The PDK used here is ASAP7 with modified .lib files: the timing, capacitance and power values were changed, while the .lef, .gds and wire RC files are unchanged. All results below are for the modified .lib, and differ from what the original PDK gives.

===== config.mk =====
export PLATFORM = asap7
export DESIGN_NAME = cpu64_l2_alloc_ctrl
export DESIGN_NICKNAME = d
export VERILOG_FILES = /design/src/rtl/cpu64_l2_alloc_ctrl.sv
export SDC_FILE = /design/constraint.sdc
export NUM_CORES = 1
export LEC_CHECK = 0
export BC_NLDM_LIB_FILES = /design/modified/asap7sc7p5t_AO_RVT_FF_nldm_211120.lib /design/modified/asap7sc7p5t_INVBUF_RVT_FF_nldm_220122.lib /design/modified/asap7sc7p5t_OA_RVT_FF_nldm_211120.lib /design/modified/asap7sc7p5t_SIMPLE_RVT_FF_nldm_211120.lib /design/modified/asap7sc7p5t_SEQ_RVT_FF_nldm_220123.lib
export BUFFER_PORTS_ARGS = -buffer_cell BUFx3_ASAP7_75t_R
export CORE_MARGIN = 2
export CORE_UTILIZATION = 40
export CORNER = BC
export DETAILED_ROUTE_END_ITERATION = 6
export HOLD_SLACK_MARGIN = 12.0
export PLACE_DENSITY = 0.74
export SLEW_MARGIN = 10
export SYNTH_ARGS = -nofsm -noshare
export SYNTH_HDL_FRONTEND = slang
export SYNTH_SLANG_ARGS = --single-unit

===== constraint.sdc =====
# times in ps, capacitances in fF
create_clock -name clk_i -period 175 [get_ports clk_i]
set_input_delay 35 -clock clk_i [delete_from_list [all_inputs] [get_ports clk_i]]
set_output_delay 35 -clock clk_i [all_outputs]
set_load 5 [all_outputs]

===== src/rtl/cpu64_l2_alloc_ctrl.sv =====
// -----------------------------------------------------------------------------
// cpu64_l2_alloc_ctrl
//
// Sequences L2 way allocation for the miss handlers. One allocation is in
// flight at a time:
//   IDLE   : round-robin pick among requesters, grant pulse, tag read strobe
//   LOOKUP : tag state arrives, feed valid mask to PLRU, latch victim
//   EVICT  : dirty victim -> hold writeback request until acknowledged
//   RESP   : present allocated way; on consumer handshake pulse the PLRU
//            update and advance the round-robin pointer past the winner
//
// Ports
//   clk_i, rst_i            clock, synchronous active-high reset
//   req_valid_i/req_set_i   per-requester request and set (slice r*SET_W)
//   req_gnt_o               one-hot single-cycle grant
//   tag_rd_o/tag_set_o      tag array read strobe and set
//   tag_valid_i/tag_dirty_i per-way state, returned the cycle after tag_rd_o
//   plru_set_o/plru_valid_o PLRU set index and valid mask (mask only in LOOKUP)
//   plru_victim_i           combinational victim from the PLRU
//   plru_access_o/plru_way_o PLRU MRU update strobe and way
//   wb_req_o/wb_set_o/wb_way_o/wb_ack_i  writeback handshake for dirty victim
//   alloc_valid_o/alloc_id_o/alloc_way_o/alloc_evicted_o/alloc_ready_i
//                           allocation result handshake back to the MSHR
// -----------------------------------------------------------------------------
module cpu64_l2_alloc_ctrl #(
  parameter int NUM_REQ = 4,
  parameter int ID_W    = 2,
  parameter int SET_W   = 8,
  parameter int WAYS    = 16,
  parameter int WAY_W   = 4
) (
  input  logic                     clk_i,
  input  logic                     rst_i,
  input  logic [NUM_REQ-1:0]       req_valid_i,
  input  logic [NUM_REQ*SET_W-1:0] req_set_i,
  output logic [NUM_REQ-1:0]       req_gnt_o,
  output logic                     tag_rd_o,
  output logic [SET_W-1:0]         tag_set_o,
  input  logic [WAYS-1:0]          tag_valid_i,
  input  logic [WAYS-1:0]          tag_dirty_i,
  output logic [SET_W-1:0]         plru_set_o,
  output logic [WAYS-1:0]          plru_valid_o,
  input  logic [WAY_W-1:0]         plru_victim_i,
  output logic                     plru_access_o,
  output logic [WAY_W-1:0]         plru_way_o,
  output logic                     wb_req_o,
  output logic [SET_W-1:0]         wb_set_o,
  output logic [WAY_W-1:0]         wb_way_o,
  input  logic                     wb_ack_i,
  output logic                     alloc_valid_o,
  output logic [ID_W-1:0]          alloc_id_o,
  output logic [WAY_W-1:0]         alloc_way_o,
  output logic                     alloc_evicted_o,
  input  logic                     alloc_ready_i
);

  typedef enum logic [1:0] {
    ST_IDLE   = 2'd0,
    ST_LOOKUP = 2'd1,
    ST_EVICT  = 2'd2,
    ST_RESP   = 2'd3
  } state_t;

  state_t state;
  state_t state_nxt;

  logic [ID_W-1:0]  rr_ptr;
  logic [ID_W-1:0]  id_q;
  logic [SET_W-1:0] set_q;
  logic [WAY_W-1:0] victim_q;
  logic             evicted_q;

  logic [ID_W:0]    pick_res;
  logic             pick_vld;
  logic [ID_W-1:0]  pick_id;
  logic [SET_W-1:0] pick_set;
  logic             victim_valid;
  logic             victim_dirty;
  logic             wb_hs;
  logic             resp_hs;

  // Returns {found, index}: first asserted request at or after ptr, wrapping.
  // Scanning the offsets downwards lets the smallest offset win.
  function automatic logic [ID_W:0] rr_pick(input logic [NUM_REQ-1:0] req,
                                            input logic [ID_W-1:0]    ptr);
    logic [ID_W:0]   res;
    logic [ID_W-1:0] idx;
    res = '0;
    for (int i = NUM_REQ - 1; i >= 0; i--) begin
      idx = ID_W'((int'(ptr) + i) % NUM_REQ);
      if (req[idx]) begin
        res = {1'b1, idx};
      end
    end
    return res;
  endfunction

  // Pointer advance that wraps at NUM_REQ rather than at 2**ID_W.
  function automatic logic [ID_W-1:0] rr_advance(input logic [ID_W-1:0] id);
    if (int'(id) == NUM_REQ - 1) begin
      return '0;
    end
    return id + 1'b1;
  endfunction

  assign pick_res = rr_pick(req_valid_i, rr_ptr);
  // No grant may be issued in a cycle that reset is wiping out.
  assign pick_vld = pick_res[ID_W] & ~rst_i;
  assign pick_id  = pick_res[ID_W-1:0];

  always_comb begin
    pick_set = '0;
    for (int r = 0; r < NUM_REQ; r++) begin
      if (ID_W'(r) == pick_id) begin
        pick_set = req_set_i[r*SET_W +: SET_W];
      end
    end
  end

  // A line only needs writing back if it is both valid and dirty.
  assign victim_valid = tag_valid_i[plru_victim_i];
  assign victim_dirty = victim_valid & tag_dirty_i[plru_victim_i];

  assign wb_hs   = (state == ST_EVICT) & wb_ack_i;
  assign resp_hs = (state == ST_RESP) & alloc_ready_i;

  // State register
  always_ff @(posedge clk_i) begin
    if (rst_i) begin
      state <= ST_IDLE;
    end else begin
      state <= state_nxt;
    end
  end

  // Next-state logic
  always_comb begin
    state_nxt = state;
    case (state)
      ST_IDLE: begin
        if (pick_vld) begin
          state_nxt = ST_LOOKUP;
        end
      end
      ST_LOOKUP: begin
        state_nxt = victim_dirty ? ST_EVICT : ST_RESP;
      end
      ST_EVICT: begin
        if (wb_hs) begin
          state_nxt = ST_RESP;
        end
      end
      ST_RESP: begin
        if (resp_hs) begin
          state_nxt = ST_IDLE;
        end
      end
      default: state_nxt = ST_IDLE;
    endcase
  end

  // Latched transaction context and round-robin pointer
  always_ff @(posedge clk_i) begin
    if (rst_i) begin
      rr_ptr    <= '0;
      id_q      <= '0;
      set_q     <= '0;
      victim_q  <= '0;
      evicted_q <= 1'b0;
    end else begin
      if ((state == ST_IDLE) && pick_vld) begin
        id_q  <= pick_id;
        set_q <= pick_set;
      end
      if (state == ST_LOOKUP) begin
        victim_q  <= plru_victim_i;
        evicted_q <= victim_valid;
      end
      if (resp_hs) begin
        rr_ptr <= rr_advance(id_q);
      end
    end
  end

  // Output logic
  always_comb begin
    req_gnt_o       = '0;
    tag_rd_o        = 1'b0;
    tag_set_o       = set_q;
    plru_set_o      = set_q;
    plru_valid_o    = '0;
    plru_access_o   = 1'b0;
    plru_way_o      = victim_q;
    wb_req_o        = 1'b0;
    wb_set_o        = set_q;
    wb_way_o        = victim_q;
    alloc_valid_o   = 1'b0;
    alloc_id_o      = id_q;
    alloc_way_o     = victim_q;
    alloc_evicted_o = evicted_q;
    case (state)
      ST_IDLE: begin
        if (pick_vld) begin
          tag_rd_o = 1'b1;
          // The tag array samples the set alongside the strobe, before the
          // set register has captured it.
          tag_set_o = pick_set;
          for (int r = 0; r < NUM_REQ; r++) begin
            if (ID_W'(r) == pick_id) begin
              req_gnt_o[r] = 1'b1;
            end
          end
        end
      end
      ST_LOOKUP: begin
        plru_valid_o = tag_valid_i;
      end
      ST_EVICT: begin
        wb_req_o = 1'b1;
      end
      ST_RESP: begin
        alloc_valid_o = 1'b1;
        // Exactly one MRU update per allocation, on the handshake cycle.
        plru_access_o = alloc_ready_i;
      end
      default: ;
    endcase
  end

endmodule


===== asap7_excerpts/config.mk =====
# From asap7/config.mk (excerpt)
# A value set with ?= is a default, which the design's own settings replace.
export DONT_USE_CELLS          = *x1p*_ASAP7* *xp*_ASAP7*
export DONT_USE_CELLS          += SDF* ICG*
export PLACE_DENSITY ?= 0.60
export MIN_ROUTING_LAYER       ?= M2
export MIN_CLK_ROUTING_LAYER   ?= M4
export MAX_ROUTING_LAYER       ?= M7

===== asap7_excerpts/tech.lef =====
# From asap7/lef/asap7_tech_1x_201209.lef (excerpt)
LAYER M1
  TYPE ROUTING ;
  DIRECTION VERTICAL ;
  PITCH 0.036 ;
  WIDTH 0.018 ;
END M1
LAYER M2
  TYPE ROUTING ;
  DIRECTION HORIZONTAL ;
  WIDTH 0.018 ;
  PITCH 0.045 0.036 ;
END M2
LAYER M3
  TYPE ROUTING ;
  DIRECTION VERTICAL ;
  PITCH 0.036 ;
  WIDTH 0.018 ;
END M3
LAYER M4
  TYPE ROUTING ;
  DIRECTION HORIZONTAL ;
  PITCH 0.048 ;
  WIDTH 0.024 ;
END M4
LAYER M5
  TYPE ROUTING ;
  DIRECTION VERTICAL ;
  PITCH 0.048 ;
  WIDTH 0.024 ;
END M5
LAYER M6
  TYPE ROUTING ;
  DIRECTION HORIZONTAL ;
  PITCH 0.064 ;
  WIDTH 0.032 ;
END M6
LAYER M7
  TYPE ROUTING ;
  DIRECTION VERTICAL ;
  PITCH 0.064 ;
  WIDTH 0.032 ;
  TYPE ROUTING ;
  DIRECTION VERTICAL ;
END M7
# From asap7/lef/asap7sc7p5t_28_R_1x_220121a.lef (excerpt)
SITE asap7sc7p5t
  CLASS CORE ;
  SIZE 0.054 BY 0.270 ;
END asap7sc7p5t

===== asap7_excerpts/setRC.tcl =====
# From asap7/setRC.tcl (excerpt)
# Resistance in kohm and capacitance in fF, per um of wire. Final timing uses extracted values instead.
set_layer_rc -layer M2 -resistance 4.62311E-02 -capacitance 1.84542E-01
set_layer_rc -layer M3 -resistance 3.63251E-02 -capacitance 1.53955E-01
set_layer_rc -layer M4 -resistance 2.03083E-02 -capacitance 1.89434E-01
set_layer_rc -layer M5 -resistance 1.93005E-02 -capacitance 1.71593E-01
set_layer_rc -layer M6 -resistance 1.18619E-02 -capacitance 1.76146E-01
set_layer_rc -layer M7 -resistance 1.25311E-02 -capacitance 1.47030E-01
set_wire_rc -signal -resistance 3.23151E-02 -capacitance 1.73323E-01
set_wire_rc -clock -resistance 5.13971E-02 -capacitance 1.44549E-01

===== asap7_excerpts/modified/cells.lib =====
/* modified .lib (not the original values) */
/* Excerpt of the modified library that the flow read. It holds, for a selection of cell families,
   the type with the most total area after synthesis (run 1). It also covers part of the worst setup
   path after synthesis (run 1). Some of that path's arcs have their delay table, with only the
   index points near the path's slews and loads. Of an arc's conditions, only those that set its
   delay on the path are kept. The other tables are samples, cut to their first index points. All
   files have the units and conditions of the first. Other cells, attributes and tables are omitted.
   */
/* /design/modified/asap7sc7p5t_AO_RVT_FF_nldm_211120.lib (modified) */
library (asap7sc7p5t_AO_RVT_FF_nldm_211120) {
  delay_model : table_lookup;
  capacitive_load_unit (1,ff);
  leakage_power_unit : "1pW";
  time_unit : "1ps";
  voltage_unit : "1V";
  input_threshold_pct_fall : 50;
  input_threshold_pct_rise : 50;
  nom_voltage : 0.77;
  output_threshold_pct_fall : 50;
  output_threshold_pct_rise : 50;
  slew_lower_threshold_pct_fall : 10;
  slew_lower_threshold_pct_rise : 10;
  slew_upper_threshold_pct_fall : 90;
  slew_upper_threshold_pct_rise : 90;
  lu_table_template (delay_template_7x7_x1) {
    variable_1 : input_net_transition;
    variable_2 : total_output_net_capacitance;
  }
  cell (AO21x1_ASAP7_75t_R) {
    area : 0.08748;
    leakage_power () {
      value : 38.5471;
    }
    pin (Y) {
      direction : output;
      function : "(A1 * A2) + (B)";
      max_capacitance : 46.08;
      timing () {
        related_pin : "B";
        timing_sense : positive_unate;
        timing_type : combinational;
        when : "(!A1 * A2)";
        cell_fall (delay_template_7x7_x1) {
          index_1 ("5, 10, 20");
          index_2 ("0.72, 1.44");
          values ( \
            "8.09239, 9.27121", \
            "8.69438, 9.87412", \
            "9.82222, 11.0137" \
          );
        }
      }
    }
    pin (A1) {
      direction : input;
      capacitance : 0.533207;
      rise_capacitance : 0.533207;
      fall_capacitance : 0.525973;
    }
    pin (A2) {
      direction : input;
      capacitance : 0.545389;
      rise_capacitance : 0.545389;
      fall_capacitance : 0.545241;
    }
    pin (B) {
      direction : input;
      capacitance : 0.545638;
      rise_capacitance : 0.539063;
      fall_capacitance : 0.545638;
    }
  }
}
/* /design/modified/asap7sc7p5t_INVBUF_RVT_FF_nldm_220122.lib (modified) */
library (asap7sc7p5t_INVBUF_RVT_FF_nldm_211120) {
  lu_table_template (delay_template_7x7_x1) {
    variable_1 : input_net_transition;
    variable_2 : total_output_net_capacitance;
  }
  cell (BUFx2_ASAP7_75t_R) {
    area : 0.0729;
    leakage_power () {
      value : 46.9684;
    }
    pin (Y) {
      direction : output;
      function : "A";
      max_capacitance : 92.16;
    }
    pin (A) {
      direction : input;
      capacitance : 0.438552;
      rise_capacitance : 0.438552;
      fall_capacitance : 0.438297;
    }
  }
  cell (BUFx3_ASAP7_75t_R) {
    area : 0.08748;
    pin (Y) {
      direction : output;
      function : "A";
      max_capacitance : 92.16;
      timing () {
        related_pin : "A";
        timing_sense : positive_unate;
        timing_type : combinational;
        cell_rise (delay_template_7x7_x1) {
          index_1 ("5, 10, 20");
          index_2 ("1.44, 2.88, 5.76, 11.52, 23.04");
          values ( \
            "8.93131, 10.2184, 12.4497, 16.5421, 24.4597", \
            "10.1084, 11.3788, 13.6016, 17.6881, 25.6067", \
            "12.1856, 13.4712, 15.7037, 19.757, 27.6783" \
          );
        }
      }
    }
    pin (A) {
      direction : input;
      capacitance : 0.52707;
      rise_capacitance : 0.526958;
      fall_capacitance : 0.52707;
    }
  }
  cell (INVx1_ASAP7_75t_R) {
    area : 0.04374;
    leakage_power () {
      value : 17.9389;
    }
    pin (Y) {
      direction : output;
      function : "!A";
      max_capacitance : 46.08;
      timing () {
        related_pin : "A";
        timing_sense : negative_unate;
        timing_type : combinational;
        cell_rise (delay_template_7x7_x1) {
          index_1 ("5, 10");
          index_2 ("0.72, 1.44");
          values ( \
            "3.03736, 4.19227", \
            "3.90171, 5.17572" \
          );
        }
      }
    }
    pin (A) {
      direction : input;
      capacitance : 0.711065;
      rise_capacitance : 0.711025;
      fall_capacitance : 0.711065;
    }
  }
}
/* /design/modified/asap7sc7p5t_OA_RVT_FF_nldm_211120.lib (modified) */
library (asap7sc7p5t_OA_RVT_FF_nldm_211120) {
  lu_table_template (delay_template_7x7_x1) {
    variable_1 : input_net_transition;
    variable_2 : total_output_net_capacitance;
  }
  power_lut_template (power_template_7x7_x1) {
    variable_1 : input_transition_time;
    variable_2 : total_output_net_capacitance;
  }
  cell (OA211x2_ASAP7_75t_R) {
    area : 0.11664;
    leakage_power () {
      value : 48.3428;
    }
    pin (Y) {
      direction : output;
      function : "(A1 * B * C) + (A2 * B * C)";
      max_capacitance : 92.16;
      timing () {
        related_pin : "A1";
        timing_sense : positive_unate;
        timing_type : combinational;
        cell_rise (delay_template_7x7_x1) {
          index_1 ("5, 10, 20");
          index_2 ("1.44, 2.88");
          values ( \
            "10.841, 12.4564", \
            "11.6361, 13.1978", \
            "13.1668, 14.7664" \
          );
        }
      }
      internal_power () {
        related_pin : "C";
        when : "(!A1 * A2 * B)";
        rise_power (power_template_7x7_x1) {
          index_1 ("5, 10, 20");
          index_2 ("1.44, 2.88");
          values ( \
            "0.157216, 0.161326", \
            "0.155758, 0.159729", \
            "0.153949, 0.157303" \
          );
        }
      }
    }
    pin (A1) {
      direction : input;
      capacitance : 0.465403;
      rise_capacitance : 0.46151;
      fall_capacitance : 0.465403;
    }
    pin (A2) {
      direction : input;
      capacitance : 0.49056;
      rise_capacitance : 0.490258;
      fall_capacitance : 0.49056;
    }
    pin (B) {
      direction : input;
      capacitance : 0.375835;
      rise_capacitance : 0.375835;
      fall_capacitance : 0.37005;
    }
    pin (C) {
      direction : input;
      capacitance : 0.384644;
      rise_capacitance : 0.384644;
      fall_capacitance : 0.377662;
    }
  }
}
/* /design/modified/asap7sc7p5t_SIMPLE_RVT_FF_nldm_211120.lib (modified) */
library (asap7sc7p5t_SIMPLE_RVT_FF_nldm_250407) {
  lu_table_template (delay_template_7x7) {
    variable_1 : input_net_transition;
    variable_2 : total_output_net_capacitance;
  }
  power_lut_template (power_template_7x7) {
    variable_1 : input_transition_time;
    variable_2 : total_output_net_capacitance;
  }
  cell (AND2x2_ASAP7_75t_R) {
    area : 0.08748;
    pin (Y) {
      direction : output;
      function : "(A * B)";
      max_capacitance : 92.16;
      timing () {
        related_pin : "B";
        timing_sense : positive_unate;
        timing_type : combinational;
        cell_rise (delay_template_7x7) {
          index_1 ("5, 10");
          index_2 ("1.44, 2.88");
          values ( \
            "8.14946, 9.55584", \
            "8.96414, 10.3644" \
          );
        }
      }
    }
    pin (A) {
      direction : input;
      capacitance : 0.424145;
      rise_capacitance : 0.424145;
      fall_capacitance : 0.415677;
    }
    pin (B) {
      direction : input;
      capacitance : 0.432758;
      rise_capacitance : 0.432104;
      fall_capacitance : 0.432758;
    }
  }
  cell (AND3x1_ASAP7_75t_R) {
    area : 0.08748;
    cell_leakage_power : 38.0446;
    leakage_power () {
      value : 38.0446;
    }
    pin (Y) {
      direction : output;
      function : "(A * B * C)";
      max_capacitance : 46.08;
      internal_power () {
        related_pin : "C";
        rise_power (power_template_7x7) {
          index_1 ("5, 10");
          index_2 ("0.72, 1.44, 2.88");
          values ( \
            "0.365746, 0.375679, 0.387664", \
            "0.354961, 0.364787, 0.37681" \
          );
        }
      }
    }
    pin (A) {
      direction : input;
      capacitance : 0.489991;
      rise_capacitance : 0.489316;
      fall_capacitance : 0.489991;
    }
    pin (B) {
      direction : input;
      capacitance : 0.459335;
      rise_capacitance : 0.459335;
      fall_capacitance : 0.450957;
    }
    pin (C) {
      direction : input;
      capacitance : 0.484063;
      rise_capacitance : 0.484063;
      fall_capacitance : 0.475108;
    }
  }
  cell (NAND2x1_ASAP7_75t_R) {
    area : 0.08748;
    cell_leakage_power : 36.5114;
    leakage_power () {
      value : 36.5114;
    }
    pin (Y) {
      direction : output;
      function : "(!A) + (!B)";
      max_capacitance : 46.08;
      timing () {
        related_pin : "A";
        timing_sense : negative_unate;
        timing_type : combinational;
        cell_rise (delay_template_7x7) {
          index_1 ("5, 10");
          index_2 ("0.72, 1.44");
          values ( \
            "6.97945, 8.78148", \
            "8.45458, 10.2674" \
          );
        }
      }
    }
    pin (A) {
      direction : input;
      capacitance : 0.798445;
      rise_capacitance : 0.798445;
      fall_capacitance : 0.773529;
    }
    pin (B) {
      direction : input;
      capacitance : 0.799607;
      rise_capacitance : 0.798416;
      fall_capacitance : 0.799607;
    }
  }
  cell (NOR2x1_ASAP7_75t_R) {
    area : 0.08748;
    cell_leakage_power : 32.5698;
    leakage_power () {
      value : 32.5698;
    }
    pin (Y) {
      direction : output;
      function : "(!A * !B)";
      max_capacitance : 46.08;
      timing () {
        related_pin : "B";
        timing_sense : negative_unate;
        timing_type : combinational;
        cell_fall (delay_template_7x7) {
          index_1 ("10, 20");
          index_2 ("0.72, 1.44");
          values ( \
            "5.32031, 6.80424", \
            "6.60772, 8.56987" \
          );
        }
      }
    }
    pin (A) {
      direction : input;
      capacitance : 0.99139;
      rise_capacitance : 0.958003;
      fall_capacitance : 0.99139;
    }
    pin (B) {
      direction : input;
      capacitance : 1.00481;
      rise_capacitance : 1.00481;
      fall_capacitance : 1.00303;
    }
  }
  cell (OR2x2_ASAP7_75t_R) {
    area : 0.08748;
    cell_leakage_power : 40.5836;
    leakage_power () {
      value : 40.5836;
    }
    pin (Y) {
      direction : output;
      function : "(A) + (B)";
      max_capacitance : 92.16;
      timing () {
        related_pin : "B";
        timing_sense : positive_unate;
        timing_type : combinational;
        cell_fall (delay_template_7x7) {
          index_1 ("5, 10, 20");
          index_2 ("2.88, 5.76");
          values ( \
            "12.137, 14.8032", \
            "13.1087, 15.7735", \
            "15.0688, 17.7397" \
          );
        }
      }
    }
    pin (A) {
      direction : input;
      capacitance : 0.539672;
      rise_capacitance : 0.52782;
      fall_capacitance : 0.539672;
    }
    pin (B) {
      direction : input;
      capacitance : 0.537719;
      rise_capacitance : 0.537719;
      fall_capacitance : 0.537183;
    }
  }
  cell (XOR2x2_ASAP7_75t_R) {
    area : 0.16038;
    cell_leakage_power : 77.2828;
    leakage_power () {
      value : 77.2828;
    }
    pin (Y) {
      direction : output;
      function : "(A * !B) + (!A * B)";
      max_capacitance : 92.16;
      timing () {
        related_pin : "A";
        timing_sense : non_unate;
        timing_type : combinational;
        cell_rise (delay_template_7x7) {
          index_1 ("5, 10");
          index_2 ("1.44, 2.88");
          values ( \
            "15.2561, 16.9635", \
            "16.2252, 17.9353" \
          );
        }
      }
    }
    pin (A) {
      direction : input;
      capacitance : 0.746869;
      rise_capacitance : 0.689039;
      fall_capacitance : 0.746869;
    }
    pin (B) {
      direction : input;
      capacitance : 0.811305;
      rise_capacitance : 0.811305;
      fall_capacitance : 0.8064;
    }
  }
}
/* /design/modified/asap7sc7p5t_SEQ_RVT_FF_nldm_220123.lib (modified) */
library (asap7sc7p5t_SEQ_RVT_FF_nldm_220123) {
  lu_table_template (delay_template_7x7) {
    variable_1 : input_net_transition;
    variable_2 : total_output_net_capacitance;
  }
  power_lut_template (passive_power_template_7x1) {
    variable_1 : input_transition_time;
  }
  cell (DFFHQNx1_ASAP7_75t_R) {
    area : 0.2916;
    leakage_power () {
      value : 66.3071;
    }
    pin (QN) {
      direction : output;
      function : "IQN";
      max_capacitance : 46.08;
      timing () {
        related_pin : "CLK";
        timing_sense : non_unate;
        timing_type : rising_edge;
        cell_rise (delay_template_7x7) {
          index_1 ("5, 10, 20");
          index_2 ("0.72, 1.44, 2.88");
          values ( \
            "16.8774, 18.5431, 21.2664", \
            "17.6639, 19.3097, 22.0361", \
            "18.9459, 20.6125, 23.3353" \
          );
        }
      }
    }
    pin (CLK) {
      direction : input;
      capacitance : 0.563771;
      rise_capacitance : 0.558845;
      fall_capacitance : 0.563771;
      internal_power () {
        when : "(!D * !QN)";
        fall_power (passive_power_template_7x1) {
          index_1 ("5, 10, 20");
          values ( \
            "0.671543, 0.666122, 0.661298" \
          );
        }
      }
    }
    pin (D) {
      direction : input;
      capacitance : 0.671058;
      rise_capacitance : 0.671058;
      fall_capacitance : 0.668796;
    }
    ff (IQN,IQNN) {
      clocked_on : "CLK";
      next_state : "!D";
    }
  }
}

The following results are with the modified .lib, not the original.
* Word level (Yosys, flattened, before mapping)
Cells that the tools add are included.
Cells by class: equal/unequal tests 10, add/sub/neg operators 4, bitwise operators 5, $lt $le $gt $ge 5, reductions and logical operators 4, mux-type cells 44
Operator list (number):
- 2-to-1 mux 8 bit | 6
- 2-to-1 mux 1 bit | 19
- 2-to-1 mux 16 bit | 1
- less-than comparator 2 x 3 -> 1 bit (second input constant) | 4
- 2-to-1 mux 3 bit | 4
- 2-to-1 mux 2 bit | 5
- binary-select mux 1 bit (select 2 bit) | 4
- binary-select mux 1 bit (select 4 bit) | 2
- 2-to-1 mux 4 bit | 2
- case mux 2 bit (4 select lines) | 1
- inequality test 2 bit (second input constant) | 3
- less-than comparator 4 x 5 -> 1 bit (second input constant) | 1
- adder 2 x 1 -> 2 bit (second input constant) | 2
- adder 2 bit (second input constant) | 2
- bitwise AND 1 bit | 4
- equality test 2 x 1 -> 1 bit (second input constant) | 2
- equality test 2 bit (first input constant) | 2
- equality test 2 bit (second input constant) | 2
- zero test 2 bit | 2
- AND reduction 3 bit | 1
- equality test 1 x 2 -> 1 bit (first input constant) | 1
- logical AND 1 bit | 1
- inverter 1 bit | 1
Word-level totals: flip-flop bits (word level) 19, input bits 76

* Depth between registers and ports, before layout
Gate-level depths: netlist (run 1).
depth after elaboration 14, gate-level depth with buffers 9, gate-level depth less buffers 6

* Least setup slack after synthesis (run 1)
OpenSTA, ideal clock, no wires.
path kind input port to output port, start point input port req_valid_i[1], end point output port tag_set_o[0], setup slack 13.5 ps, arrival time 126.5 ps, stages 9, data required time 140.0 ps, cells stage by stage BUFx2 > OR4x1 > AND2x2 > AND3x1 > BUFx3 > BUFx3 > NOR2x1 > AO21x1 > OR2x2
Between the ends: cells in the longest elaborated chain, start to end 13, elaborated cells between the ends (all ways) 23
RTL lines:
- start: declaration | line 34 | input logic [NUM_REQ-1:0] req_valid_i,
- binary-select mux 1 bit (select 2 bit) | line 91 | if (req[idx]) begin
- 2-to-1 mux 1 bit (implied by the code) | line 91
- 2-to-1 mux 3 bit (3 in series) | line 91
- 2-to-1 mux 3 bit * | line 91
- zero test 2 bit | line 114 | if (ID_W'(r) == pick_id) begin
- 2-to-1 mux 8 bit (4 in series) | line 114
- 2-to-1 mux 8 bit * | line 203 | if (pick_vld) begin
- 2-to-1 mux 8 bit * | line 201 | case (state)
- end: declaration | line 38 | output logic [SET_W-1:0] tag_set_o,
Every way passes the cells marked *; elsewhere a longest branch is shown, timed or not. The select of a mux whose other input is x is not followed.

* Final worst setup path (run 1)
start point register rr_ptr[1], end point output port tag_set_o[2]
Between the ends: cells in the longest elaborated chain, start to end 14, elaborated cells between the ends (all ways) 26
RTL lines:
- start: declaration | line 67 | logic [ID_W-1:0] rr_ptr;
- start signal: assignment | line 180 | rr_ptr <= rr_advance(id_q);
- adder 2 bit | line 90 | idx = ID_W'((int'(ptr) + i) % NUM_REQ);
- binary-select mux 1 bit (select 2 bit) | line 91
- 2-to-1 mux 1 bit (implied by the code) | line 91
- 2-to-1 mux 3 bit (3 in series) | line 91
- 2-to-1 mux 3 bit * | line 91
- zero test 2 bit | line 114
- 2-to-1 mux 8 bit (4 in series) | line 114
- 2-to-1 mux 8 bit * | line 203
- 2-to-1 mux 8 bit * | line 201
Marked as above.

* Use of the excerpt's cells after synthesis (run 1)
Cells by type:
- DFFHQNx1 | number 19, total area 5.540 µm²
- OA211x2 | number 31, total area 3.616 µm²
- AND3x1 | number 41, total area 3.587 µm²
- BUFx2 | number 38, total area 2.770 µm²
- AO21x1 | number 22, total area 1.925 µm²
- INVx1 | number 43, total area 1.881 µm²
- NAND2x1 | number 19, total area 1.662 µm²
- NOR2x1 | number 12, total area 1.050 µm²
- OR2x2 | number 9, total area 0.787 µm²
- AND2x2 | number 6, total area 0.525 µm²
- BUFx3 | number 3, total area 0.262 µm²
- XOR2x2 | number 1, total area 0.160 µm²
- other types (13) | number 43, total area 4.899 µm²
- all cells | number 287, total area 28.664 µm²

* Slew, load and delay along the worst setup path after synthesis (run 1)
OpenSTA, ideal clock, no wires.
Start of the path: path kind input port to output port, input arrival 35.0 ps
Arc by arc:
- BUFx2 | arc A->Y, transitions rise->rise, input transition 0.0 ps, load 4.15 fF, cell delay 11.9 ps, output arrival 46.9 ps
- OR4x1 | arc A->Y, transitions rise->rise, input transition 11.8 ps, load 0.43 fF, cell delay 7.2 ps, output arrival 54.0 ps
- AND2x2 | arc B->Y, transitions rise->rise, input transition 3.6 ps, load 0.95 fF, cell delay 7.4 ps, output arrival 61.5 ps
- AND3x1 | arc C->Y, transitions rise->rise, input transition 3.9 ps, load 0.53 fF, cell delay 9.1 ps, output arrival 70.6 ps
- BUFx3 | arc A->Y, transitions rise->rise, input transition 4.5 ps, load 5.72 fF, cell delay 12.3 ps, output arrival 82.9 ps
- BUFx3 | arc A->Y, transitions rise->rise, input transition 11.2 ps, load 7.70 fF, cell delay 15.2 ps, output arrival 98.1 ps
- NOR2x1 | arc B->Y, transitions rise->fall, input transition 14.2 ps, load 0.55 fF, cell delay 5.5 ps, output arrival 103.6 ps
- AO21x1 | arc B->Y, transitions fall->fall, input transition 5.9 ps, load 1.09 fF, cell delay 8.8 ps, output arrival 112.4 ps
- OR2x2 | arc B->Y, transitions fall->fall, input transition 4.8 ps, load 5.00 fF, cell delay 14.1 ps, output arrival 126.5 ps
At the end point: arrival time 126.5 ps, data required time 140.0 ps, setup slack 13.5 ps

The following results are with the modified .lib, not the original.
==> results of run 1 <==
[report_power, final]
group	leakage [uW]	internal [uW]	switching, uW	total [uW]
registers	0.00138	179	10.4	189
logic	0.0129	197	248	445
clock network	0.000123	35.0	55.2	90.2
[final cells by class]
type	count	share of cell area
tap	60	0.0433
timing repair buffer	148	0.323
inverter	43	0.0465
sequential	19	0.137
multi-input combinational	182	0.442
clock buffer	4	0.00829
[synthesized netlist by cell type, drive strengths merged]
| cell | n |
|---|---|
| BUF | 44 |
| INV | 43 |
| AND3 | 41 |
| OA211 | 31 |
| AO21 | 22 |
| OA21 | 20 |
| DFFHQN | 19 |
| NAND2 | 19 |
| NOR2 | 13 |
| OR2 | 9 |
| AND2 | 6 |
| OR4 | 5 |
| OR3 | 4 |
| AO221 | 2 |
| AOI21 | 2 |
| OR5 | 2 |
| AND4 | 1 |
| AO32 | 1 |
| AOI221 | 1 |
| OAI21 | 1 |
| XOR2 | 1 |
[registers in the layout, summed over array words and instances (netlist names)]
name / count
alloc_id_o: 2
rr_ptr: 2
state: 2
alloc_evicted_o: 1
alloc_way_o: 4
plru_set_o: 8
[through the flow]
step / utilization / setup WS (ps) / hold WS (ps)
after floorplan: - / 13.5 / 29.4
after global placement: 0.581 / 8.29 / 26.2
after detailed placement: 0.581 / 7.35 / 26.4
after CTS: 0.586 / 0.898 / 20.1
after global routing: 0.597 / 0.188 / 19.9
final: 0.597 / 4.98 / 20.4
[worst reg2reg max path: cells and delay by family (launching register included)]
family,cells,stage delay (ps)
AO/OA/AOI/OAI,4,35
buffers and inverters,1,13
flip-flops,1,24
AND/OR/NAND/NOR,2,24
[how the worst max path moves through the flow]
stage | start | depth (start not counted) | to
global placement | req_valid_i[0] | 8 | tag_set_o[1]
floorplan | req_valid_i[1] | 9 | tag_set_o[0]
detailed placement | req_valid_i[0] | 8 | tag_set_o[0]
global route | rr_ptr[0] | 8 | tag_set_o[2]
CTS | rr_ptr[0] | 7 | tag_set_o[0]
finish | rr_ptr[1] | 8 | tag_set_o[2]
[placed cells by master, fill, tap and decap left out]
cell type             Yosys  routed
AND2x2_ASAP7_75t_R        6       6
AND3x1_ASAP7_75t_R       41      41
AND4x1_ASAP7_75t_R        1       1
AO21x1_ASAP7_75t_R       22      22
AO221x1_ASAP7_75t_R       2       2
AO32x1_ASAP7_75t_R        1       1
AOI21x1_ASAP7_75t_R       2       2
AOI221x1_ASAP7_75t_R      1       2
BUFx2_ASAP7_75t_R        38       3
BUFx3_ASAP7_75t_R         3     146
BUFx5_ASAP7_75t_R         0       1
BUFx6f_ASAP7_75t_R        2       2
DFFHQNx1_ASAP7_75t_R     19      18
DFFHQNx2_ASAP7_75t_R      0       1
INVx1_ASAP7_75t_R        43      43
NAND2x1_ASAP7_75t_R      19      19
NOR2x1_ASAP7_75t_R       12      12
NOR2x2_ASAP7_75t_R        1       1
OA211x2_ASAP7_75t_R      31      31
OA21x2_ASAP7_75t_R       20      20
OAI21x1_ASAP7_75t_R       1       1
OR2x2_ASAP7_75t_R         9       9
OR3x1_ASAP7_75t_R         4       4
OR4x1_ASAP7_75t_R         5       5
OR5x1_ASAP7_75t_R         2       2
XOR2x2_ASAP7_75t_R        1       1
[logic make-up (layout without fill, tap and decap cells)]
logic type | count (synthesis) | count (layout) | share of synthesized area
flops | 19 | 19 | 0.193
buf+inv | 87 | 195 | 0.191
compound gates | 80 | 81 | 0.298
xor+xnor | 1 | 1 | 0.00560
simple gates | 100 | 100 | 0.312
[metal layers]
metal | vias up | part of all wire | GRT usage
M1 | 1177 | - | -
M2 | 1473 | 0.34 | 0.146
M3 | 252 | 0.37 | 0.117
M4 | 76 | 0.17 | 0.0482
M5 | 0 | 0.12 | 0.0499
M6 | 0 | 0 | 0
M7 | - | 0 | 0
[repair_timing]
action	4_1_cts	5_1_grt
hold buffers	0	0
setup endpoints to repair	0	8
setup buffers	0	5
gates resized for setup	0	1
==> summary.md, run 1 <==
| Metric | Value |
|---|---|
| Status | finished, final reports clean |
| Vias after detailed routing | 2978 |
| Class of the tightest hold or removal check | in -> reg |
| Mapped cell area | around 29 um^2 |
| Max Fanout on Critical Path | 7 |
| DRC viols | 0 |
| Post-synthesis register bit count | 19 |
| Actual transition at the worst max-transition pin | 45.5 ps |
| Biggest cell delay along the critical path | 24 ps |
| Count of endpoints failing setup in the final report | 0 |
| RSZ-0062 raised after global routing | no |
| Peak ir drop on the vdd network | 3790 uV |
| Global-route wire length before repair | around 1.4 mm |
| Crit Reg-Reg Endpoint | plru_set_o[1] |
| Number of global-route vias before repair | between 2000 and 3000 |
| Global placer's final weighted congestion | 0.582 |
| Multi-input logic area | 17.9 um^2 |
| Count of pins over their slew limit | 0 |
| Data required time of the critical path | about 140 ps |
| Level count of the clock H-tree | 1 |
| Hold path startpoint | alloc_ready_i |
| Arr. time, crit path | 135 ps |
| Number of CTS-inserted buffers | 3 |
| Clock transition time at the flip-flop clock pins of the worst setup and hold paths | 22 ps |
| Clock Tree Root | BUFx2_ASAP7_75t_R |
| Sequential fraction of the synthesis area | 0.193 |
| Buffer and inverter count on the worst path | 2 |
| Core Rows | 30 |
| Total of warnings raised by yosys | 1 |
| Origin of the critical flop-to-flop path | rr_ptr[1] |
| Routed wire length on M3 | 364 um |
| Worst Setup End Kind | primary output |
| Full die area | 155 um^2 |
| Pin count of the biggest net entering global routing | 34 |
| Filler-free cell count of the finished design | roughly 460 |
| Critical path cell sequence | AND3x1 -> AOI221x1 -> OAI21x1 -> BUFx3 -> AND3x1 -> OA21x2 -> OR2x2 -> BUFx3 |
| Number of cells on the worst hold path | 3 |
| Effective utilization at floorplan | 0.423 |
| TritonCTS clock tree | done |
| Area post-placement | between 30 and 40 um^2 |
| Wire length on M2 | between 300 and 400 um |
| Number of placed instances with taps included | 446 |
| Sequential cell area | roughly 5.6 um^2 |
| Fin crit period | about 170 ps |
| Cell area after layout | 40.4 um^2 |
| Mean instance size in the synthesized netlist | 0.0999 um^2 |
| Width of the die | 12.5 um |
| Count of input and output buffers | 138 |
| Largest buffer count on any clock path | 2 |
| Leftover overflow at the end of global routing | 0 |
| Leakage power of the design | 0.0144 uW |
| Delay-heaviest family, CP | simple AND/OR/NAND/NOR gates |
| Number of antenna repair diodes | 0 |
| Antenna violation net count after detailed routing | 0 |
| First drt pass iteration count | 3 |
| Top cells by area in the synthesized netlist | DFFHQNx1_ASAP7_75t_R, OA211x2_ASAP7_75t_R, AND3x1_ASAP7_75t_R, BUFx2_ASAP7_75t_R, OA21x2_ASAP7_75t_R |
| R2R depth | 7 |
| Relative max-transition margin | 0.858 |
| Maximum Capacitance Violations | 0 |
| Final Net Count | 473 |
| Overall fraction of global-route tracks in use | 0.0721 |
| Floorplan Core Area | 67.8 um^2 |
| Hold violation count in the final report | 0 |
| Detailed placer's ending HPWL | just over 800 um |
| Total routed wirelength | 971 um |
| Number of DRC violations after detailed-routing iteration 0 | around 120 |
| Vias per cell | between 6 and 7 |
| Startpoint type of the worst setup path | flop |
| Routed length per placed instance | between 2 and 2.5 um |
| Die height | 12.5 um |
| Layout Area Growth over Synthesis | 41.1% |
| Area fraction of the dominant cell type after synthesis | 0.193 |
| Period utilisation layout | 0.972 |
| Top cell type by total area after synthesis | DFFHQNx1_ASAP7_75t_R |
| Slowest cell on the critical path | DFFHQNx2_ASAP7_75t_R |
| Number of ports placed on the die boundary | 139 |
| Max Clock Freq | 5.88 GHz |
| Worst setup slack for register-to-register paths | 75 ps |
| Worst Path Class, Setup | reg -> out |
| Total negative slack for setup checks | 0 ps |
| Clock latency of the later-clocked register in the worst-skew pair | 27 ps |
| Power density over the cells | about 18000 nW/um^2 |
| Total M4 wirelength after detailed routing | 166 um |
| Clock tree sinks | 19 |
| Net Count, Synth | 363 |
| Final-layout fill cell count | 378 |
| Hold path endpoint | state[0] |
| Share of layout cells above drive strength 1 | 0.558 |
| Unique cell type count in the Yosys netlist | 25 |
| Instance count of the mapped netlist | about 290 |
| Post-route total power | a little over 700 uW |
| Setup skew after layout | between 2 and 3 ps |
No activity file was read; power rests on OpenSTA's default activity.
==> inputs of run 2 (changes only) <==
Settings changed: BUFFER_PORTS_ARGS -buffer_cell BUFx3_ASAP7_75t_R to -buffer_cell BUFx2_ASAP7_75t_R, SLEW_MARGIN 10 to not set.
The following results are with the modified .lib, not the original.
==> summary.md, run 2 (same netlist as run 1, synthesis figures left out) <==
| Metric | Value |
|---|---|
| Worst setup slack for register-to-register paths | 81 ps (+6 ps) |
| Worst Setup End Kind | primary output |
| Leakage power of the design | 0.0125 uW (-13%) |
| Core occupancy in the finished layout | 0.568 (-0.0286) |
| Number of antenna repair diodes | 0 (unchanged) |
| Final Net Count | 472 (-0.21%) |
| Floorplan Core Area | 67.8 um^2 (unchanged) |
| Fin crit period | 170 ps (+0.121 ps) |
| Total negative slack for setup checks | 0 ps (unchanged) |
| Setup skew after layout | 1.83 ps (-1.17 ps) |
| Effective utilization at floorplan | 0.423 (unchanged) |
| Count of input and output buffers | 138 (unchanged) |
| Max Fanout on Critical Path | 5 (-2) |
| Overall fraction of global-route tracks in use | 0.0683 (-0.00389) |
| First drt pass iteration count | 4 (+1) |
| Total M4 wirelength after detailed routing | 158 um (-4.8%) |
| Hold buffer count at cts | 0 (unchanged) |
| Clock transition time at the flip-flop clock pins of the worst setup and hold paths | 21 ps (about the same) |
| TritonCTS clock tree | done |
| Vias per cell | 6.39 (-2.1%) |
| Maximum Capacitance Violations | 0 (unchanged) |
| Number of resized instances in the post-cts repair step | 0 (unchanged) |
| Level count of the clock H-tree | 1 (unchanged) |
| Arr. time, crit path | 135 ps (about the same) |
| Number of DRC violations after detailed-routing iteration 0 | 82 (-31%) |
| Detailed placer's ending HPWL | 792 um (-3.1%) |
| Most common cell after layout, fill and taps aside | BUFx2_ASAP7_75t_R |
| Pin count of the biggest net entering global routing | 34 (unchanged) |
| Full die area | 155 um^2 (unchanged) |
| Startpoint type of the worst setup path | flop |
| Global-route wire length before repair | 1.37 mm (-3.2%) |
| Peak ir drop on the vdd network | 4350 uV (+15%) |
| Number of CTS-inserted buffers | 3 (unchanged) |
| Die height | 12.5 um (unchanged) |
| Worst Path Class, Setup | reg -> out |
| Status | finished, final reports clean |
| Vias after detailed routing | 2908 (-2.4%) |
| Class of the tightest hold or removal check | in -> reg |
| Wire length on M2 | 323 um (-0.92%) |
| Count of endpoints failing setup in the final report | 0 (unchanged) |
| Global placer's final weighted congestion | 0.570 (-2.1%) |
| Count of pins over their slew limit | 0 (unchanged) |
| Routed wire length on M3 | 339 um (-6.9%) |
| Period utilisation layout | 0.972 (about the same) |
| Total routed wirelength | 937 um (-3.5%) |
| Max Clock Freq | 5.88 GHz (about the same) |
| Layout Area Growth over Synthesis | 34.3% |
| Most frequent cells in the layout | BUFx2_ASAP7_75t_R, INVx1_ASAP7_75t_R, AND3x1_ASAP7_75t_R, OA211x2_ASAP7_75t_R, AO21x1_ASAP7_75t_R |
| Min Hold Slack | 22.5 ps (+2.07 ps) |
| Number of flip-flops in the largest register | 8 (unchanged) |
| Post-CTS setup buffer count | 0 (unchanged) |
| Width of the die | 12.5 um (unchanged) |
| Origin of the critical flop-to-flop path | rr_ptr[1] |
| Crit Reg-Reg Endpoint | plru_set_o[1] |
| Leftover overflow at the end of global routing | 0 (unchanged) |
| Routed length per placed instance | 2.06 um (-3.3%) |
| Relative max-transition margin | 0.802 (-0.0561) |
| Share of layout cells above drive strength 1 | 0.552 (-0.00618) |
| Highest metal used | M6 |
| Antenna violation net count after detailed routing | 0 (unchanged) |
| Power density over the cells | 18700 nW/um^2 (+4.3%) |
| Crit path launch | rr_ptr[1] |
| Core Rows | 30 (unchanged) |
| Hold violation count in the final report | 0 (unchanged) |
| Largest buffer count on any clock path | 2 (unchanged) |
| Worst setup path endpoint | tag_set_o[7] |
| Clock Tree Root | BUFx2_ASAP7_75t_R |
| Number of global-route vias before repair | 2738 (-0.22%) |
| Data required time of the critical path | 140 ps (about the same) |
| Number of ports placed on the die boundary | 139 (unchanged) |
| Clock tree sinks | 19 (unchanged) |
| DRC viols | 0 (unchanged) |
| Final-layout fill cell count | 422 (+12%) |
| Clock latency of the later-clocked register in the worst-skew pair | 26 ps (about the same) |
| RSZ-0062 raised after global routing | no |
| R2R depth | 6 (-1) |
| Actual transition at the worst max-transition pin | 63.4 ps (+17.9 ps) |
-- run 2: through the flow --
stage | worst slack [ps] | area [um^2] | instances | power (uW)
3_3_place_gp | 6.25 | 37.6 | 448 | 600
5_1_grt | 0.223 | 38.5 | 455 | 748
6_report | 4.86 | 38.5 | 455 | 719
4_1_cts | 1.46 | 38.1 | 452 | 722
2_1_floorplan | 13.5 | 28.7 | 287 | 509
3_5_place_dp | 5.69 | 37.6 | 448 | 602
-- run 2: worst max-delay path: stages (launching register included) --
cell and delay, ps:
DFFHQNx1_ASAP7_75t_R 25, AND3x1_ASAP7_75t_R 13, AOI221x1_ASAP7_75t_R 12, OA211x2_ASAP7_75t_R 17, AO21x1_ASAP7_75t_R 8, AO21x1_ASAP7_75t_R 8
OR2x2_ASAP7_75t_R 10, BUFx2_ASAP7_75t_R 14
-- run 2: worst min-delay path by stage --
stage / startpoint / end / slack (ps) / depth (start not counted)
2_1_floorplan: alloc_id_o[0] / alloc_id_o[0] / 29 / 2
3_3_place_gp: alloc_evicted_o / alloc_evicted_o / 26 / 2
3_5_place_dp: alloc_evicted_o / alloc_evicted_o / 26 / 2
4_1_cts: alloc_ready_i / state[0] / 22 / 3
5_1_grt: alloc_ready_i / state[0] / 21 / 3
6_report: alloc_ready_i / state[0] / 22 / 3
-- run 2: where the power goes --
part / total [uW] / leakage (uW) / internal, uW / switching, uW
combinational: 407 / 0.0109 / 161 / 246
clock: 123 / 0.000247 / 64.8 / 58.3
sequential: 189 / 0.00136 / 179 / 10.4
total: 719 / 0.0125 / 405 / 314
-- run 2: routing by layer --
| metal | global-route usage | up-vias |
|---|---|---|
| M1 | - | 1177 |
| M2 | 0.140 | 1424 |
| M3 | 0.109 | 227 |
| M4 | 0.0445 | 78 |
| M5 | 0.0469 | 2 |
| M6 | 0 | 0 |
| M7 | 0 | - |
-- run 2: layout make-up --
| type | count | area [um^2] | share of cell area |
|---|---|---|---|
| tap | 60 | 1.75 | 0.0454 |
| multi-input combinational | 183 | 18.0 | 0.467 |
| timing repair buffer | 146 | 10.8 | 0.281 |
| clock buffer | 4 | 0.539 | 0.0140 |
| sequential | 19 | 5.54 | 0.144 |
| inverter | 43 | 1.88 | 0.0488 |
==> inputs of run 3 (changes only) <==
Clock period 175 ps to 160 ps, I/O delays scaled along.
The following results are with the modified .lib, not the original.
==> summary.md, run 3 (same netlist as run 1, synthesis figures left out) <==
| Metric | Value |
|---|---|
| Number of global-route vias before repair | 2830 (+3.4%) |
| Total negative slack for setup checks | -15.0 ps (-15.0 ps) |
| Number of ports placed on the die boundary | 139 (unchanged) |
| Number of flip-flops in the largest register | 8 (unchanged) |
| Count of endpoints failing setup in the final report | 8 (+8) |
| Status | finished, violations left |
| Level count of the clock H-tree | 1 (unchanged) |
| Overall fraction of global-route tracks in use | 0.0718 (+0.00357) |
| Hold violation count in the final report | 0 (unchanged) |
| Most frequent cells in the layout | BUFx2_ASAP7_75t_R, INVx1_ASAP7_75t_R, AND3x1_ASAP7_75t_R, OA211x2_ASAP7_75t_R, AO21x1_ASAP7_75t_R |
| Clock Tree Root | BUFx2_ASAP7_75t_R |
| Layout Area Growth over Synthesis | 39.0% |
| Worst Setup End Kind | primary output |
| Hold buffer count at cts | 0 (unchanged) |
| Pin count of the biggest net entering global routing | 34 (unchanged) |
| Violations in the final reports | negative setup slack |
| Leftover overflow at the end of global routing | 0 (unchanged) |
| Clock latency of the later-clocked register in the worst-skew pair | 26 ps (about the same) |
| Power density over the cells | 19500 nW/um^2 (+4.4%) |
| Global-route wire length before repair | 1.44 mm (+4.6%) |
| Count of pins over their slew limit | 0 (unchanged) |
| Final Net Count | 483 (+2.3%) |
| Routed length per placed instance | 2.07 um (+0.56%) |
| Vias per cell | 6.43 (+0.59%) |
| Setup skew after layout | 2.82 ps (+0.992 ps) |
| Global routing M3 resource utilization | 0.124 (+0.0145) |
| Antenna violation net count after detailed routing | 0 (unchanged) |
| Routing usage on M4 | 0.0406 (-0.00390) |
| Number of DRC violations after detailed-routing iteration 0 | 85 (+3.7%) |
| DRC viols | 0 (unchanged) |
| Core Rows | 30 (unchanged) |
| Peak-usage layer in the global routing report | M2 |
| Global placer's final weighted congestion | 0.573 (+0.63%) |
| Period utilisation layout | 1.02 |
| Floorplan Core Area | 67.8 um^2 (unchanged) |
| Total M4 wirelength after detailed routing | 157 um (-0.63%) |
| Die height | 12.5 um (unchanged) |
| Peak ir drop on the vdd network | 4020 uV (-7.4%) |
| Max Clock Freq | 6.15 GHz |
| Actual transition at the worst max-transition pin | 63.9 ps (+0.530 ps) |
| Placement-stage worst setup slack | -1.57 ps (-7.26 ps) |
| Data required time of the critical path | 128 ps (-12 ps) |
| Total routed wirelength | 965 um (+3.0%) |
| Post-route total power | 776 uW (+8.0%) |
| Most common cell after layout, fill and taps aside | BUFx2_ASAP7_75t_R |
| Number of antenna repair diodes | 0 (unchanged) |
| Final-layout fill cell count | 425 (+0.71%) |
| Min Hold Slack | 20.4 ps (-2.06 ps) |
| Routed wire length on M3 | 374 um (+10%) |
| RSZ-0062 raised after global routing | yes |
| Number of CTS-inserted buffers | 3 (unchanged) |
| Full die area | 155 um^2 (unchanged) |
| Leakage power of the design | 0.0134 uW (+7.2%) |
| Setup slack after layout | -2.61 ps (-7.47 ps) |
| Arr. time, crit path | 131 ps (-5 ps) |
| Max Fanout on Critical Path | 5 (unchanged) |
| M2 usage in global routing | 0.147 (+0.00636) |
| Clock transition time at the flip-flop clock pins of the worst setup and hold paths | 22 ps (about the same) |
| Maximum Capacitance Violations | 0 (unchanged) |
| Cell area after layout | 39.8 um^2 (+3.4%) |
| Startpoint type of the worst setup path | flop |
| Width of the die | 12.5 um (unchanged) |
| Class of the tightest hold or removal check | in -> reg |
| Share of layout cells above drive strength 1 | 0.569 (+0.0171) |
| TritonCTS clock tree | done |
| Detailed placer's ending HPWL | 801 um (+1.1%) |
| Largest buffer count on any clock path | 2 (unchanged) |
| Vias after detailed routing | 2996 (+3.0%) |
| Clock tree sinks | 19 (unchanged) |
| First drt pass iteration count | 4 (unchanged) |
| Relative max-transition margin | 0.800 (-0.00166) |
| Fin crit period | about 160 ps |
| Wire length on M2 | 320 um (-0.93%) |
| Area post-placement | 38.4 um^2 (+2.3%) |
| Count of input and output buffers | 138 (unchanged) |
| Effective utilization at floorplan | 0.423 (unchanged) |
| Worst Path Class, Setup | reg -> out |
## run 3: what timing repair did
| action | 4_1_cts | 5_1_grt |
|---|---|---|
| gates cloned | 2 | 0 |
| setup buffers | 4 | 0 |
| gates resized for setup | 16 | 3 |
| hold endpoints to repair | 0 | 0 |
| setup endpoints to repair | 9 | 9 |
## run 3: final cells by class
type / instances / area (um^2) / area share
Tap cell: 60 / 1.75 / 0.0439
Inverter: 43 / 1.88 / 0.0472
Sequential cell: 19 / 5.54 / 0.139
Timing Repair Buffer: 157 / 12.3 / 0.309
Multi-Input combinational cell: 183 / 18.0 / 0.452
Clock buffer: 4 / 0.335 / 0.00842
## run 3: worst paths after layout
path / slack, ps / depth (start not counted) / startpoint / end
max: -3 / 7 / rr_ptr[1] / tag_set_o[6]
min: 20 / 3 / alloc_ready_i / state[0]
max reg2reg: 57 / 7 / rr_ptr[1] / plru_set_o[2]
min reg2reg: 26 / 2 / alloc_evicted_o / alloc_evicted_o
## run 3: through the flow
stage / std cells / utilization
CTS: 466 / 0.587
finish: 466 / 0.588
floorplan: 287 / -
detailed placement: 456 / 0.567
global placement: 456 / 0.567
global route: 466 / 0.588
## run 3: per-layer routing
layer	vias to the layer above	share of wire
M1	1199	-
M2	1464	0.33
M3	263	0.39
M4	70	0.16
M5	0	0.12
M6	0	0
M7	-	0
## run 3: power breakdown
part | switching [uW] | internal, uW | leakage, uW | total, uW
registers | 11.1 | 195 | 0.00136 | 207
logic | 273 | 198 | 0.0119 | 472
clock network | 60.0 | 38.3 | 0.000123 | 98.3
total | 345 | 432 | 0.0134 | 776
## run 3: critical path, cell delays in order (launching register included)
cell and delay, ps:
DFFHQNx1_ASAP7_75t_R 24, AND3x2_ASAP7_75t_R 13, AOI221x1_ASAP7_75t_R 12, OA211x2_ASAP7_75t_R 18
AO21x1_ASAP7_75t_R 8, AO21x1_ASAP7_75t_R 8, OR2x2_ASAP7_75t_R 10, BUFx6f_ASAP7_75t_R 10
